## config.mk

```make
export PLATFORM = ihp-sg13g2
export DESIGN_NAME = proc_dispatcher
export DESIGN_NICKNAME = d
export VERILOG_FILES = /design/src/rtl/proc_dispatcher.sv
export SDC_FILE = /design/constraint.sdc
export NUM_CORES = 1
export LEC_CHECK = 0
export ABC_CLOCK_PERIOD_IN_PS = 5700
export BUFFER_PORTS_ARGS = -buffer_cell sg13g2_buf_2
export CORE_ASPECT_RATIO = 1.1
export CORE_MARGIN = 24
export CORE_UTILIZATION = 56
export CTS_CLUSTER_SIZE = 7
export DETAILED_ROUTE_END_ITERATION = 10
export HOLD_SLACK_MARGIN = 0.1
export PLACE_DENSITY_LB_ADDON = 0.08
export REMOVE_ABC_BUFFERS = 1
export SLEW_MARGIN = 0
export SYNTH_ARGS = -nofsm -noshare
export SYNTH_HDL_FRONTEND = slang
export SYNTH_SLANG_ARGS = --single-unit
```

## constraint.sdc

```tcl
create_clock -name clk -period 5.7 [get_ports clk]
set_input_delay 1.14 -clock clk [delete_from_list [all_inputs] [get_ports clk]]
set_output_delay 1.14 -clock clk [all_outputs]
set_load 0.02 [all_outputs]
```

## src/rtl/proc_dispatcher.sv

```systemverilog
// Packet dispatcher: buffers packet addresses in a FIFO, hands each one to an idle
// proc lane round-robin, reports completions lowest-lane-first, and grants a quiescent config window.
module proc_dispatcher #(
  parameter int NUM_PROC   = 4,
  parameter int FIFO_DEPTH = 8,
  parameter int ADDR_W     = 32
) (
  input  logic                               clk,
  input  logic                               rst,
  input  logic                               pkt_valid_i,
  input  logic [ADDR_W-1:0]                  pkt_addr_i,
  output logic                               pkt_ready_o,
  output logic [NUM_PROC-1:0]                proc_start_o,
  output logic [NUM_PROC*ADDR_W-1:0]         proc_pkt_addr_o,
  input  logic [NUM_PROC-1:0]                proc_ready_i,
  output logic                               done_valid_o,
  output logic [ADDR_W-1:0]                  done_addr_o,
  output logic [$clog2(NUM_PROC)-1:0]        done_proc_o,
  input  logic                               cfg_req_i,
  output logic                               cfg_grant_o,
  output logic [$clog2(FIFO_DEPTH+1)-1:0]    fifo_count_o
);

  localparam int LANE_W = $clog2(NUM_PROC);
  localparam int PTR_W  = $clog2(FIFO_DEPTH);
  localparam int CNT_W  = $clog2(FIFO_DEPTH+1);
  localparam logic [CNT_W-1:0]  FULL_CNT  = CNT_W'(FIFO_DEPTH);
  localparam logic [LANE_W:0]   NUM_LANES = (LANE_W+1)'(NUM_PROC);
  localparam logic [LANE_W-1:0] LAST_LANE = LANE_W'(NUM_PROC-1);

  typedef enum logic [2:0] {
    L_IDLE,
    L_START,
    L_RUN,
    L_REPORT,
    L_RELEASE
  } lane_state_t;

  logic [ADDR_W-1:0] fifo_mem_q [FIFO_DEPTH];
  logic [PTR_W-1:0]  wr_ptr_q, rd_ptr_q;
  logic [CNT_W-1:0]  count_q;
  logic              push, pop;
  logic [ADDR_W-1:0] fifo_head;

  lane_state_t       state_q [NUM_PROC];
  logic [ADDR_W-1:0] addr_q  [NUM_PROC];
  logic [NUM_PROC-1:0] start_q;
  logic [NUM_PROC-1:0] lane_idle;
  logic                all_idle;

  logic [LANE_W-1:0] rr_q;
  logic [LANE_W:0]   cand;
  logic [LANE_W-1:0] cand_lane;
  logic              disp_found;
  logic [LANE_W-1:0] disp_lane;
  logic              dispatch_en;

  logic              cmp_found;
  logic [LANE_W-1:0] cmp_lane;

  logic              done_valid_q;
  logic [ADDR_W-1:0] done_addr_q;
  logic [LANE_W-1:0] done_proc_q;
  logic              cfg_grant_q;

  assign pkt_ready_o = (count_q < FULL_CNT);
  assign push        = pkt_valid_i & pkt_ready_o;
  assign pop         = dispatch_en;
  assign fifo_head   = fifo_mem_q[rd_ptr_q];

  // Storage carries no reset; occupancy and pointers alone decide what is valid.
  always_ff @(posedge clk) begin
    if (push) begin
      fifo_mem_q[wr_ptr_q] <= pkt_addr_i;
    end
  end

  always_ff @(posedge clk or posedge rst) begin
    if (rst) begin
      wr_ptr_q <= '0;
      rd_ptr_q <= '0;
      count_q  <= '0;
    end else begin
      if (push) begin
        wr_ptr_q <= wr_ptr_q + PTR_W'(1);
      end
      if (pop) begin
        rd_ptr_q <= rd_ptr_q + PTR_W'(1);
      end
      case ({push, pop})
        2'b10:   count_q <= count_q + CNT_W'(1);
        2'b01:   count_q <= count_q - CNT_W'(1);
        default: count_q <= count_q;
      endcase
    end
  end

  always_comb begin
    for (int i = 0; i < NUM_PROC; i++) begin
      lane_idle[i] = (state_q[i] == L_IDLE);
    end
  end

  assign all_idle = &lane_idle;

  // Round-robin search: first idle lane at or after rr_q, wrapping modulo NUM_PROC.
  always_comb begin
    cand       = '0;
    cand_lane  = '0;
    disp_found = 1'b0;
    disp_lane  = '0;
    for (int k = 0; k < NUM_PROC; k++) begin
      cand = {1'b0, rr_q} + (LANE_W+1)'(k);
      if (cand >= NUM_LANES) begin
        cand = cand - NUM_LANES;
      end
      cand_lane = cand[LANE_W-1:0];
      if (!disp_found && lane_idle[cand_lane]) begin
        disp_found = 1'b1;
        disp_lane  = cand_lane;
      end
    end
  end

  assign dispatch_en = disp_found & (count_q != '0) & ~cfg_req_i & ~cfg_grant_q;

  // Scanning downward lets the lowest-indexed reporting lane overwrite the others.
  always_comb begin
    cmp_found = 1'b0;
    cmp_lane  = '0;
    for (int i = NUM_PROC-1; i >= 0; i--) begin
      if (state_q[i] == L_REPORT) begin
        cmp_found = 1'b1;
        cmp_lane  = LANE_W'(i);
      end
    end
  end

  // Lane FSMs; start stays high through REPORT so the proc parks in DONE until released.
  always_ff @(posedge clk or posedge rst) begin
    if (rst) begin
      for (int i = 0; i < NUM_PROC; i++) begin
        state_q[i] <= L_IDLE;
        addr_q[i]  <= '0;
        start_q[i] <= 1'b0;
      end
    end else begin
      for (int i = 0; i < NUM_PROC; i++) begin
        case (state_q[i])
          L_IDLE: begin
            if (dispatch_en && (disp_lane == LANE_W'(i))) begin
              state_q[i] <= L_START;
              addr_q[i]  <= fifo_head;
              start_q[i] <= 1'b1;
            end
          end
          L_START: begin
            state_q[i] <= L_RUN;
          end
          L_RUN: begin
            if (proc_ready_i[i]) begin
              state_q[i] <= L_REPORT;
            end
          end
          L_REPORT: begin
            if (cmp_found && (cmp_lane == LANE_W'(i))) begin
              state_q[i] <= L_RELEASE;
              start_q[i] <= 1'b0;
            end
          end
          L_RELEASE: begin
            state_q[i] <= L_IDLE;
          end
          default: begin
            state_q[i] <= L_IDLE;
            start_q[i] <= 1'b0;
          end
        endcase
      end
    end
  end

  always_ff @(posedge clk or posedge rst) begin
    if (rst) begin
      rr_q         <= '0;
      done_valid_q <= 1'b0;
      done_addr_q  <= '0;
      done_proc_q  <= '0;
      cfg_grant_q  <= 1'b0;
    end else begin
      if (dispatch_en) begin
        rr_q <= (disp_lane == LAST_LANE) ? '0 : disp_lane + LANE_W'(1);
      end
      done_valid_q <= cmp_found;
      done_addr_q  <= cmp_found ? addr_q[cmp_lane] : '0;
      done_proc_q  <= cmp_found ? cmp_lane : '0;
      cfg_grant_q  <= cfg_req_i & all_idle;
    end
  end

  always_comb begin
    proc_pkt_addr_o = '0;
    for (int i = 0; i < NUM_PROC; i++) begin
      proc_pkt_addr_o[i*ADDR_W +: ADDR_W] = addr_q[i];
    end
  end

  assign proc_start_o = start_q;
  assign done_valid_o = done_valid_q;
  assign done_addr_o  = done_addr_q;
  assign done_proc_o  = done_proc_q;
  assign cfg_grant_o  = cfg_grant_q;
  assign fifo_count_o = count_q;

endmodule
```

# Yosys cells after proc, flatten, opt, wreduce, memory -nomap -nowiden
# Memory sizes are Yosys's and may differ from the RTL's.
# Index checks and enable logic that the tools add are counted.
# Widths: inputs -> output; s select.
[classes] bitwise_logic=12 add_sub_neg=12 eq_ne=36 n_lt_le_gt_ge=10 reduce_logical=39 muxes=65
[op_table] cell="$mux 32" n=3
[op_table] cell="$bmux 32 s2" n=1
[op_table] cell="$pmux 3 s4" n=4
[op_table] cell="$mux 3" n=12
[op_table] cell="$mux 2" n=14
[op_table] cell="$eq 3x2->1 const B" n=8
[op_table] cell="$reduce_and 3->1" n=8
[op_table] cell="$mux 1" n=22
[op_table] cell="$ne 2x1->1 const B" n=8
[op_table] cell="$eq 3x1->1 const B" n=4
[op_table] cell="$eq 3x3->1 const B" n=4
[op_table] cell="$ge 3x3->1 const B" n=4
[op_table] cell="$logic_not 3->1" n=4
[op_table] cell="$lt 2x3->1 const B" n=4
[op_table] cell="$pmux 1 s3" n=4
[op_table] cell="$reduce_or 3->1" n=4
[op_table] cell="$logic_and 1x1->1" n=11
[op_table] cell="$eq 2x2->1 const B" n=5
[op_table] cell="$bmux 1 s2" n=4
[op_table] cell="$ne 2x2->1 const B" n=4
[op_table] cell="$pmux 4 s2" n=1
[op_table] cell="$reduce_and 2->1" n=4
[op_table] cell="$sub 2x1->2 const B" n=4
[op_table] cell="$add 2x2->3 const B" n=2
[op_table] cell="16 further kinds" n=31
[word_totals] mem_bits_rw=256 elab_cells=195 mem_count=1 register_bits=192 inputBits=40 output_inout_bits=173
[mem_list] name="fifo_mem_q" depth=8 word_bits=32 rd=1 rd_ports_with_merged_regs=0 write_ports=1 line="39" text="logic [ADDR_W-1:0] fifo_mem_q [FIFO_DEPTH];"

# Longest topological paths before layout
# Gate-level depths: netlist (run 1).
[logic_depth] ltp_word=20 depth_mapped=10 depth_no_buf=6

# Least setup slack after synthesis (run 1)
# OpenSTA, ideal clock, no wires.
[synth_path] path_kind="input to register" startpoint="input port pkt_valid_i" endpoint="memory fifo_mem_q[2][10]" stages=6 path_buffers=1 arrival_time_ns=1.941 path_slack_ns=3.637 required_time_ns=5.578 setup_time_ns=0.122 cell_sequence="inv_1 > nor2_1 > nand2_1 > nor3_1 > buf_2 > mux2_1"
[synth_via] elab_chain_len=3
[synth_rtl] item="start, declared" line="10" text="input logic pkt_valid_i,"
[synth_rtl] item="$and 1x1->1" line="67" text="assign push = pkt_valid_i & pkt_ready_o;"
[synth_rtl] item="$mux 1" line="73" text="if (push) begin"
[synth_rtl] item="$mux 1 (not written as such)" line="74" text="fifo_mem_q[wr_ptr_q] <= pkt_addr_i;"
[synth_rtl] item="end, declared" line="39"
# Every way passes these cells.

# Worst setup path after layout (run 1)
[layout_path] startpoint="input port cfg_req_i" endpoint="register addr_q (netlist bit proc_pkt_addr_o[65])"
[layout_via] elab_chain_len=5
[layout_rtl] item="start, declared" line="19" text="input logic cfg_req_i,"
[layout_rtl] item="$not 1->1" line="125" text="assign dispatch_en = disp_found & (count_q != '0) & ~cfg_req_i & ~cfg_grant_q;"
[layout_rtl] item="$and 1x1->1 (2 in a row)" line="125"
[layout_rtl] item="$logic_and 1x1->1" line="151" text="if (dispatch_en && (disp_lane == LANE_W'(i))) begin"
[layout_rtl] item="$reduce_and 2->1 (no source line)"
[layout_rtl] item="end signal, assigned by index" line="153" text="addr_q[i] <= fifo_head;"
[layout_rtl] item="end, declared" line="46" text="logic [ADDR_W-1:0] addr_q [NUM_PROC];"
# Every way passes these cells.
# A chain may end at the register's enable or synchronous reset.

==> results of run 1 <==
-- metrics by stage --
step / cells / cell area [um^2]
3_3_place_gp: 1781 / 39200
3_5_place_dp: 1781 / 39200
2_1_floorplan: 1442 / 36400
6_report: 1862 / 42900
4_1_cts: 1862 / 42900
5_1_grt: 1862 / 42900
-- power by group --
group          internal, mW  switching (mW)
registers              6.02           0.518
clock network          2.05           0.958
logic                  1.81            1.55
total                  9.87            3.03
-- critical path, delay by kind of cell --
kind | cells | cell delay, ps
buffers and inverters | 4 | 950
AND/OR/NAND/NOR | 2 | 530
multiplexers | 1 | 210
-- routing by layer --
metal	part of all wire [%]	GRT usage [%]
Metal4	0.99	0.0189
Metal5	0.0030	0
Metal3	49	16.9
Metal2	50	22.4
-- final timing paths --
| check | from | to | slack [ps] | cells after the start |
|---|---|---|---|---|
| setup reg to reg | state_q[10] | proc_pkt_addr_o[65] | 3390 | 9 |
| max in group asynchronous | rst | proc_pkt_addr_o[65] | 3330 | 7 |
| min in group asynchronous | rst | proc_start_o[0] | 1090 | 2 |
| hold reg to reg | state_q[2] | state_q[0] | 300 | 1 |
| hold / removal | state_q[2] | state_q[0] | 300 | 1 |
| setup / recovery | cfg_req_i | proc_pkt_addr_o[65] | 3130 | 7 |
-- placed cells by master, fill, tap and decap left out, types with 4 or more instances in the layout --
| master | instances |
|---|---|
| xor2_1 | 4 |
| o21ai_1 | 10 |
| nor2_1 | 18 |
| tiehi | 256 |
| mux2_1 | 417 |
| a21oi_1 | 42 |
| buf_16 | 80 |
| nor3_2 | 5 |
| and2_1 | 37 |
| inv_1 | 9 |
| a221oi_1 | 32 |
| xnor2_1 | 8 |
| nor3_1 | 9 |
| nand3b_1 | 9 |
| mux4_1 | 64 |
| buf_1 | 127 |
| buf_2 | 212 |
| nand2_1 | 43 |
| dfrbpq_1 | 448 |
| nand3_1 | 4 |
| nand2b_1 | 5 |
-- kinds of logic after synthesis --
kind of cell,Yosys count,share of synthesized area [%]
AO/OA/AOI/OAI,87,2.72
XOR/XNOR,12,0.487
buffers and inverters,135,3.68
flip-flops,448,61.3
multiplexers,481,27.9
other,1,0.0203
AND/OR/NAND/NOR,149,3.84
-- sequential cells by signal, indices dropped and copies added (netlist names), 2 cells and up --
name and count:
done_addr_o 32, done_proc_o 2, fifo_count_o 4, fifo_mem_q 256
proc_pkt_addr_o 128, proc_start_o 4, rd_ptr_q 3, rr_q 2
state_q 12, wr_ptr_q 3
-- layout make-up --
| type | count | area share, % |
|---|---|---|
| Multi-Input combinational cell | 729 | 29.2 |
| Tie cell | 256 | 4.33 |
| Inverter | 9 | 0.114 |
| Timing Repair Buffer | 339 | 6.64 |
| Clock buffer | 81 | 8.52 |
| Sequential cell | 448 | 51.2 |
==> summary.md, run 1 <==
| Metric | Value |
|---|---|
| CTS H-Tree Depth | `4` |
| Die area | `90,500 um^2` |
| Maximum count of clock buffers along a single path | `3` |
| Global-route wire length before repair | `101,000 um` |
| Setup repair after global routing missed its margin | `false` |
| Port Buffers | `212` |
| Largest net degree at the start of global routing | `17` |
| Data required time at the worst endpoint | `5980 ps` |
| Leakage Power | `1600 nW` |
| Final setup violation count | `0` |
| Post-Synthesis Cell Area | `35,800 um^2` |
| Antenna Violating Nets Remaining | `0` |
| Pins over their fanout limit | `1` |
| Overall routed net length | `67,300 um` |
| Most used standard cell by instance count after synthesis | `dfrbpq_1` |
| Library cell appearing most often on the critical path | `buf_1` |
| Run status | `complete, but fails checks` |
| Final-report hold violation count | `0` |
| Cell Rows | `69` |
| Combined area of the multi-input logic cells | `12,500 um^2` |
| Via count of the routed design | `about 11,000` |
| Sinks on Clock Net | `between 400 and 500` |
| Vias in the first global route | `12,911` |
| Max Transition Viols Final | `0` |
| Top-Level Pins | `213` |
| Headroom to the max-slew limit | `a little under 80%` |
| Warnings, synthesis | `1` |
| Overflow left after global routing | `0` |
| Reported max-cap violation count | `0` |
| Total CTS buffers | `81` |
| Worst setup path class | `input pin to flop` |
| Total power of the final layout | `12.9 mW` |
| Max FO, Critical Path | `8` |
| Post-synth top cells | `448 x dfrbpq_1, 417 x mux2_1, 85 x buf_1, 64 x mux4_1, 43 x nand2_1` |
| Resize count post-CTS | `0` |
| Later-pin clock latency in the skew report | `400 ps` |
| Starting Density | `57.0%` |
| Delay contributed by the slowest stage of the critical path | `320 ps` |
| Max frequency | `between 0.3 and 0.4 GHz` |
| Hold Buf Count CTS | `0` |
| Series of cell instances along the critical path | `buf_2 > nor4_2 > and3_1 > buf_1 > buf_1 > buf_1 > mux2_1` |
| Tapcells | `0` |
| Critical path launch point type | `input pin` |
| Total of flip-flops plus latches after synthesis | `448` |
| Top cell type's share of synthesized area | `61.3%` |
| Placer's final routability congestion estimate | `approximately 0.58` |
| Routed Metal3 length | `32,700 um` |
| Layout net count | `between 1,500 and 2,000` |
| Die Wd | `just under 300 um` |
| Hpwl dp | `51,600 um` |
| Failing checks | `fanout limit` |
| Worst hold slack after final layout | `304 ps` |
| Setup Fix Bufs, Post-CTS | `0` |
| Initial antenna violation count | `0` |
| Global Route Usage Sum | `slightly below 10%` |
| Violation count after the first detailed-routing iteration | `~420` |
| Worst setup slack after layout | `3130 ps` |
| Vias per Instance | `between 6 and 7` |
| Summed negative setup slack over all endpoints | `0 ps` |
| Cell type with the largest total area after synthesis | `dfrbpq_1` |
| Sequential cell area in the final layout | `21,900 um^2` |
| Cell types occupying the most area after synthesis | `dfrbpq_1 61%, mux2_1 21%, mux4_1 6.8%, buf_1 1.7%, a221oi_1 1.3%` |
| Avg Cell Area, Syn | `approximately 27 um^2` |
| Yosys cell types | `35` |
| Routed len/inst | `36.1 um` |
| P&R area growth vs syn | `19.8%` |
| Total DRC errors in the routed layout | `0` |
| Endpoint type of the worst setup path | `flop` |
| Peak ir drop on the vdd network | `3750 uV` |
| First drt pass iteration count | `4` |
| Total power divided by cell area | `301 nW/um^2` |
| Height of the chip | `around 310 um` |
| Shortest clock period the worst path allows after layout | `between 2000 and 3000 ps` |
| Count of mapped cells out of synthesis | `1,313` |
| Sequential cell area fraction in the yosys report | `61.3%` |
| Data arrival time of the critical path | `2840 ps` |
| Post-layout util | `68.2%` |
| Metal2 layer wirelength in the final routing | `34,000 um` |
| N_diodes | `0` |
| Area of the core | `62,800 um^2` |
| Most used DFF post-synth | `dfrbpq_1` |
| Setup slack at placement | `2700 ps` |
| Actual transition at the worst max-transition pin | `575 ps` |
| Layout filler cell count | `2,585` |
| Routed length on Metal4 | `668 um` |
| Critical path's slowest cell | `buf_1` |
| Cell at the root of the clock tree | `buf_8` |
| Worst hold-check path type | `flop to flop` |
| Ratio of final minimum period to clock period | `45.0%` |
| Clock tree from TritonCTS | `done` |
| Share of cells above drive strength 1 | `roughly 16%` |
| Clock tree skew after final layout | `about 7 ps` |
| Clock input transition at the sequential cells of the worst setup and hold paths | `20 ps` |
(Power assumes the default switching activity.)
==> inputs of run 2 (changes only) <==
--- a/config.mk
+++ b/config.mk
@@ -5,7 +5,7 @@
 export SDC_FILE = /design/constraint.sdc
 export NUM_CORES = 1
 export LEC_CHECK = 0
-export ABC_CLOCK_PERIOD_IN_PS = 5700
+export ABC_CLOCK_PERIOD_IN_PS = 2370
 export BUFFER_PORTS_ARGS = -buffer_cell sg13g2_buf_2
 export CORE_ASPECT_RATIO = 1.1
 export CORE_MARGIN = 24
==> constraint.sdc (replaced) <==
create_clock -name clk -period 2.37 [get_ports clk]
set_input_delay 0.474 -clock clk [delete_from_list [all_inputs] [get_ports clk]]
set_output_delay 0.474 -clock clk [all_outputs]
set_load 0.02 [all_outputs]
==> run 2 against run 1 <==
The flow still finishes with violations (fanout limit). Critical path type is now flop to flop. Critical path depth stayed put. Highest routed layer is now Metal4. Cell count is 1.6% higher. Power is 140% higher. Setup slack worse by 2700 ps. Clock skew is 3.0 ps lower. Clock power is 140% higher.
==> summary.md, run 2 (synthesized netlist as in run 1, its figures left out) <==
| Metric | Value |
|---|---|
| Final setup violation count | `0 (unchanged)` |
| Largest register FFs | `256 (unchanged)` |
| Final Cell Area | `43,300 um^2 (+0.91%)` |
| Setup Fix Bufs, Post-CTS | `0 (unchanged)` |
| Global-route wire length before repair | `104,000 um (+2.8%)` |
| Ratio of final minimum period to clock period | `81.5%` |
| Max Transition Viols Final | `0 (unchanged)` |
| Sinks on Clock Net | `448 (unchanged)` |
| Failing checks | `fanout limit` |
| Via count of the routed design | `11,738 (+2.7%)` |
| Leakage Power | `1570 nW (-1.6%)` |
| Initial antenna violation count | `0 (unchanged)` |
| Portion of total power attributed to combinational logic | `26.4% (+0.3 points)` |
| Clock tree from TritonCTS | `done` |
| Critical path launch point type | `flop` |
| Total power divided by cell area | `722 nW/um^2 (+140%)` |
| Metal4 Usage GRT | `0.109% (+0.090 points)` |
| Internal | `23.8 mW (+140%)` |
| Routed len/inst | `36.8 um (+1.9%)` |
| Cell Rows | `69 (unchanged)` |
| Worst setup path class | `flop to flop` |
| Routed Metal3 length | `33,300 um (+1.9%)` |
| Routed length on Metal4 | `825 um (+24%)` |
| Final-report hold violation count | `0 (unchanged)` |
| Run status | `complete, but fails checks` |
| Cell at the root of the clock tree | `buf_8` |
| Switching power summed over all nets | `7.39 mW (+140%)` |
| Post-layout util | `68.8% (+0.62 points)` |
| Endpoint type of the worst setup path | `flop` |
| Global routing Metal2 resource utilization | `23.4% (+1.1 points)` |
| Violation count after the first detailed-routing iteration | `458 (+8.8%)` |
| Port Buffers | `212 (unchanged)` |
| Placement Cell Area | `39,600 um^2 (+1.0%)` |
| Placer's final routability congestion estimate | `0.578 (about the same)` |
| Die area | `90,500 um^2 (unchanged)` |
| Switching power as a share of total power | `23.7% (+0.21 points)` |
| Vias per Instance | `6.21 (+1.1%)` |
| Global Route Usage Sum | `10.0% (+0.34 points)` |
| CTS H-Tree Depth | `4 (unchanged)` |
| Total CTS buffers | `81 (unchanged)` |
| Vias in the first global route | `13,044 (+1.0%)` |
| Overall routed net length | `69,700 um (+3.5%)` |
| Height of the chip | `313 um (unchanged)` |
| Tapcells | `0 (unchanged)` |
| Die Wd | `289 um (unchanged)` |
| Data required time at the worst endpoint | `2640 ps (-3340 ps)` |
| Pins over their fanout limit | `1 (unchanged)` |
| Share of cells above drive strength 1 | `18.4% (+2.1 points)` |
| Most Crowded Layer GR | `Metal2` |
| Peak ir drop on the vdd network | `9230 uV (+150%)` |
| Headroom to the max-slew limit | `76.9% (-0.21 points)` |
| Max FO, Critical Path | `7 (-1)` |
| Area of the core | `62,800 um^2 (unchanged)` |
| Reported max-cap violation count | `0 (unchanged)` |
| Hpwl dp | `52,700 um (+2.3%)` |
| Setup repair after global routing missed its margin | `false` |
| Most common library cell in the layout ignoring fill and taps | `dfrbpq_1` |
| Power share of the sequential group | `50.4% (-0.2 points)` |
| Resize count post-CTS | `0 (unchanged)` |
| Largest net degree at the start of global routing | `17 (unchanged)` |
| N_diodes | `0 (unchanged)` |
| P&R area growth vs syn | `20.9%` |
| Worst hold-check path type | `input pin to flop` |
| Actual transition at the worst max-transition pin | `580 ps (+5.17 ps)` |
| Maximum count of clock buffers along a single path | `3 (unchanged)` |
| Top-Level Pins | `213 (unchanged)` |
| Metal2 layer wirelength in the final routing | `35,600 um (+4.6%)` |
| Starting Density | `57.0% (unchanged)` |
| Data arrival time of the critical path | `2200 ps (-640 ps)` |
| Max frequency | `between 0.5 and 0.6 GHz` |
| Layout net count | `1,933 (+1.5%)` |
| Clock tree skew after final layout | `3.98 ps (-3.03 ps)` |
| Clock input transition at the sequential cells of the worst setup and hold paths | `20 ps (about the same)` |
| Fraction of Metal3 tracks used by global routing | `17.2% (+0.31 points)` |
| Total DRC errors in the routed layout | `0 (unchanged)` |
| Overflow left after global routing | `0 (unchanged)` |
| Highest-count cells in the layout ignoring fill and taps | `448 x dfrbpq_1, 417 x mux2_1, 256 x tiehi` |
| Clock share of power | `23.2% (about the same)` |
| Later-pin clock latency in the skew report | `390 ps (about the same)` |
| First drt pass iteration count | `4 (unchanged)` |
| Hold Buf Count CTS | `0 (unchanged)` |
| Total power of the final layout | `31.2 mW (+140%)` |
| Antenna Violating Nets Remaining | `0 (unchanged)` |
| Shortest clock period the worst path allows after layout | `1930 ps` |
| Register containing the most flip-flops in the final layout | `fifo_mem_q` |
run 2: cell count changes in the layout (fill, tap and decap cells not counted), sizes merged:
| cell | previous run | this run |
|---|---|---|
| buf | 420 | 449 |
run 2: power by group through the flow:
stage                     sequential [mW]  clock, mW  combinational (mW)
after global routing                 16.0       7.55                8.92
after global placement               15.8          0                8.16
after CTS                            15.8       7.27                8.34
after floorplan                      16.3          0                5.44
final                                15.7       7.23                8.24
after detailed placement             15.8          0                8.29
run 2: path summary, 6_finish.rpt:
kind / cells past startpoint / to / slack (ps) / startpoint
max in group asynchronous: 5 / proc_pkt_addr_o[117] / 1260 / rst
max reg2reg: 7 / proc_pkt_addr_o[101] / 440 / state_q[10]
max: 7 / proc_pkt_addr_o[101] / 440 / state_q[10]
min: 3 / cfg_grant_o / 260 / cfg_req_i
min reg2reg: 1 / state_q[0] / 290 / state_q[2]
min in group asynchronous: 2 / done_addr_o[26] / 520 / rst
run 2: critical path: stages, from the launching register on:
cell      delay, ps
dfrbpq_1        220
nor3_2          200
nor4_1          120
or4_1           270
nor3_2          150
nand2_1         390
buf_1           270
mux2_1          170
run 2: per-stage QoR:
stage               setup WS (ps)  hold slack [ps]  setup TNS [ps]  cells
floorplan                   -1570              262         -383740   1442
global placement              461              274               0   1810
detailed placement            383              282               0   1810
CTS                           378              231               0   1891
global route                  241              236               0   1891
finish                        439              264               0   1891
run 2: area by class of cell:
| cell class | instances | area, um^2 |
|---|---|---|
| timing repair buffer | 368 | 3240 |
| tie | 256 | 1860 |
| inverter | 9 | 49.0 |
| fill | 2602 | 19600 |
| sequential | 448 | 21900 |
| multi-input combinational | 729 | 12500 |
| clock buffer | 81 | 3650 |
run 2: layer usage:
layer   vias up  share of wire, %
Metal1     6095                 -
Metal5        -                 0
Metal4        0               1.2
Metal3      111                48
Metal2     5532                51
==> inputs of run 3 (changes only) <==
--- a/config.mk
+++ b/config.mk
@@ -5,7 +5,8 @@
 export SDC_FILE = /design/constraint.sdc
 export NUM_CORES = 1
 export LEC_CHECK = 0
-export ABC_CLOCK_PERIOD_IN_PS = 2370
+export ABC_AREA = 1
+export ABC_CLOCK_PERIOD_IN_PS = 1800
 export BUFFER_PORTS_ARGS = -buffer_cell sg13g2_buf_2
 export CORE_ASPECT_RATIO = 1.1
 export CORE_MARGIN = 24
==> constraint.sdc (replaced) <==
create_clock -name clk -period 1.8 [get_ports clk]
set_input_delay 0.36 -clock clk [delete_from_list [all_inputs] [get_ports clk]]
set_output_delay 0.36 -clock clk [all_outputs]
set_load 0.02 [all_outputs]
==> run 3 against run 2 <==
The run still ends with fanout limit unresolved. Power increased by 49%. First-iteration DRC count increased by 71%. Via count increased by 36%.
==> summary.md, run 3 <==
| Metric | Value |
|---|---|
| Most used standard cell by instance count after synthesis | `dfrbpq_1` |
| Reported max-cap violation count | `0 (unchanged)` |
| Actual transition at the worst max-transition pin | `507 ps (-73.4 ps)` |
| Highest-count cells in the layout ignoring fill and taps | `447 x dfrbpq_1, 269 x nand2_1, 264 x o21ai_1` |
| Post-Synthesis Cell Area | `36,400 um^2 (+1.6%)` |
| Clock tree skew after final layout | `26.2 ps (+22.2 ps)` |
| Area of the core | `64,300 um^2 (+2.3%)` |
| Post-synth top cells | `448 x dfrbpq_1, 269 x nand2_1, 264 x o21ai_1, 195 x a21oi_1, 129 x inv_1` |
| Overall routed net length | `76,900 um (+10%)` |
| Clock share of power | `20.5% (-2.7 points)` |
| Cell types occupying the most area after synthesis | `dfrbpq_1 60%, o21ai_1 6.6%, mux2_1 5.6%, nand2_1 5.4%, a21oi_1 4.9%` |
| Internal | `33.0 mW (+38%)` |
| Cell type with the largest total area after synthesis | `dfrbpq_1` |
| Vias in the first global route | `16,385 (+26%)` |
| P&R area growth vs syn | `23.9%` |
| Worst-case register-to-register setup slack | `130 ps (-310 ps)` |
| Most Crowded Layer GR | `Metal2` |
| Largest net degree at the start of global routing | `17 (unchanged)` |
| Most used DFF post-synth | `dfrbpq_1` |
| Largest register FFs | `256 (unchanged)` |
| Antenna Violating Nets Remaining | `0 (unchanged)` |
| Data required time at the worst endpoint | `2080 ps (-560 ps)` |
| Sinks on Clock Net | `448 (unchanged)` |
| Via count of the routed design | `15,943 (+36%)` |
| Headroom to the max-slew limit | `79.8% (+2.9 points)` |
| Die Wd | `291 um (+0.68%)` |
| Port Buffers | `212 (unchanged)` |
| Global Route Usage Sum | `10.8% (+0.81 points)` |
| Share of cells above drive strength 1 | `15.2% (-3.1 points)` |
| Placement Cell Area | `41,400 um^2 (+4.4%)` |
| Worst hold-check path type | `input pin to flop` |
| Total DRC errors in the routed layout | `0 (unchanged)` |
| CTS H-Tree Depth | `4 (unchanged)` |
| Failing checks | `fanout limit` |
| Later-pin clock latency in the skew report | `400 ps (about the same)` |
| Summed negative setup slack over all endpoints | `0 ps (unchanged)` |
| Count of mapped cells out of synthesis | `1,986 (+51%)` |
| Height of the chip | `315 um (+0.69%)` |
| N_diodes | `0 (unchanged)` |
| Setup slack at placement | `-102 ps (-484 ps)` |
| Top cell type's share of synthesized area | `60.3% (-0.98 points)` |
| Avg Cell Area, Syn | `18.3 um^2 (-33%)` |
| Complex-gate fraction of the synthesized area | `15.8% (+13 points)` |
| Synthesized-area fraction occupied by xor and xnor cells | `0.359% (-0.13 points)` |
| Layout Cells excl Fill | `2,666 (+41%)` |
| Violation count after the first detailed-routing iteration | `783 (+71%)` |
| Maximum count of clock buffers along a single path | `3 (unchanged)` |
| Global routing Metal2 resource utilization | `26.3% (+2.8 points)` |
| Top-Level Pins | `213 (unchanged)` |
| Delay contributed by the slowest stage of the critical path | `230 ps (-160 ps)` |
| Warnings, synthesis | `1 (unchanged)` |
| Hpwl dp | `59,500 um (+13%)` |
| Pins over their fanout limit | `1 (unchanged)` |
| Critical path launch point type | `flop` |
| Register containing the most flip-flops in the final layout | `fifo_mem_q` |
| Leakage Power | `1530 nW (-2.7%)` |
| Switching power as a share of total power | `29.1% (+5.4 points)` |
| Fraction of the mapped netlist area in simple logic gates | `11.4% (+7.6 points)` |
| Final-report hold violation count | `0 (unchanged)` |
| Tapcells | `0 (unchanged)` |
| Most common library cell in the layout ignoring fill and taps | `dfrbpq_1` |
| Critical path's top delay family | `simple AND/OR/NAND/NOR gates` |
| Buf+Inv Stages, Crit Path | `4 (+3)` |
| Critical path's slowest cell | `dfrbpq_2` |
| Yosys cell types | `30 (-14%)` |
| Vias per Instance | `5.98 (-3.7%)` |
| Routed len/inst | `28.9 um (-22%)` |
| Shortest clock period the worst path allows after layout | `1670 ps (-265 ps)` |
| Run status | `complete, but fails checks` |
| Endpoint type of the worst setup path | `flop` |
| Routed Metal3 length | `35,400 um (+6.6%)` |
| Number of placed instances with taps included | `2,582 (+43%)` |
| Data arrival time of the critical path | `1940 ps (-260 ps)` |
| Fraction of Metal3 tracks used by global routing | `17.9% (+0.69 points)` |
| Power share of the sequential group | `47.7% (-2.7 points)` |
| Setup repair after global routing missed its margin | `false` |
| Placer's final routability congestion estimate | `0.577 (-0.26%)` |
| Routed length on Metal4 | `2130 um (+160%)` |
| Die area | `91,800 um^2 (+1.4%)` |
| Metal2 layer wirelength in the final routing | `39,400 um (+11%)` |
| Overflow left after global routing | `0 (unchanged)` |
| Clock input transition at the sequential cells of the worst setup and hold paths | `20 ps (about the same)` |
| Sequential cell area fraction in the yosys report | `60.3% (-0.98 points)` |
| Peak ir drop on the vdd network | `22,100 uV (+140%)` |
| Total CTS buffers | `81 (unchanged)` |
| Mux cell area share after synthesis | `5.64% (-22 points)` |
| Layout net count | `2,708 (+40%)` |
| Series of cell instances along the critical path | `inv_2 > nand3_1 > nand2_2 > nor2_2 > inv_2 > a21oi_1 > nand2_1 > nand2_2 > nor2_2 > nand2_1 > buf_4 > buf_1 > mux2_1` |
| First drt pass iteration count | `5 (+1)` |
| Initial antenna violation count | `0 (unchanged)` |
| Portion of total power attributed to combinational logic | `31.8% (+5.4 points)` |
| Max FO, Critical Path | `8 (+1)` |
| Cell Rows | `70 (+1.4%)` |
| Cell at the root of the clock tree | `buf_8` |
| Switching power summed over all nets | `13.5 mW (+83%)` |
| Final setup violation count | `0 (unchanged)` |
| Max frequency | `0.600 GHz (+16%)` |
| Largest family of logic cells by synthesized area | `compound AO/OA/AOI/OAI gates` |
| Worst hold slack after final layout | `144 ps (-120 ps)` |
| Worst setup path class | `flop to flop` |
| Total power divided by cell area | `1030 nW/um^2 (+43%)` |
| Worst setup slack after layout | `134 ps (-305 ps)` |
| Clock tree from TritonCTS | `done` |
| Max Transition Viols Final | `0 (unchanged)` |
| Ratio of final minimum period to clock period | `92.6% (+11 points)` |
| Starting Density | `56.6% (-0.35 points)` |
| Global-route wire length before repair | `117,000 um (+12%)` |
| Total of flip-flops plus latches after synthesis | `448 (unchanged)` |
| Metal4 Usage GRT | `0.0800% (-0.029 points)` |
| Final Cell Area | `45,100 um^2 (+4.2%)` |
-- run 3: path summary, 6_finish.rpt --
path | start | to | cells after the start
worst min-delay path | pkt_addr_i[14] | fifo_mem_q[5][14] | 3
worst max-delay path | rr_q[0] | proc_pkt_addr_o[112] | 13
max in group asynchronous | rst | rr_q[1] | 5
min in group asynchronous | rst | done_addr_o[31] | 2
worst min register to register | proc_start_o[0] | proc_start_o[0] | 2
worst max register to register | rr_q[0] | proc_pkt_addr_o[112] | 13
-- run 3: power by group through the flow --
stage          clock network (mW)  logic, mW  registers, mW
5_1_grt                      9.96       16.4           22.6
3_3_place_gp                    0       14.3           22.2
2_1_floorplan                   0       8.11           22.8
3_5_place_dp                    0       14.6           22.3
4_1_cts                      9.60       14.8           22.2
6_report                     9.53       14.8           22.2
-- run 3: metrics by stage --
step                total power, mW  util, %
finish                         46.5     70.1
global route                   48.9     70.1
CTS                            46.6     70.1
detailed placement             36.9     64.3
global placement               36.5     64.3
floorplan                      30.9        -
-- run 3: logic make-up (layout without fill, tap and decap cells) --
kind of cell / Yosys count / after routing
AOI/OAI and AO/OA: 585 / 585
xor gates and xnor gates: 9 / 9
buffers and inverters: 304 / 729
DFF: 448 / 448
muxes: 113 / 113
other: 1 / 256
and+or+nand+nor: 526 / 526
-- run 3: what timing repair did --
item,in CTS,in global routing
endpoints found under the setup margin,0,82
hold endpoints to repair,1,1
setup buffers,0,1
gates resized for setup,0,3
hold buffers,1,1
-- run 3: cell type report --
class / count / area [um^2]
flip-flops and latches: 448 / 21900
fillers: 2897 / 19200
multi-input cells: 1233 / 12100
repair buffers: 516 / 4800
clock buffers: 81 / 3650
tie cells: 256 / 1860
inverters: 132 / 724
-- run 3: metal layers --
metal | share of wire [%] | vias to the layer above
Metal1 | - | 8243
Metal2 | 51 | 7360
Metal3 | 46 | 338
Metal4 | 2.8 | 2
Metal5 | 0.023 | -
-- run 3: tightest hold or removal path, stage by stage --
cell,delay (ps)
buf_2,60
nand2_1,40
o21ai_1,40
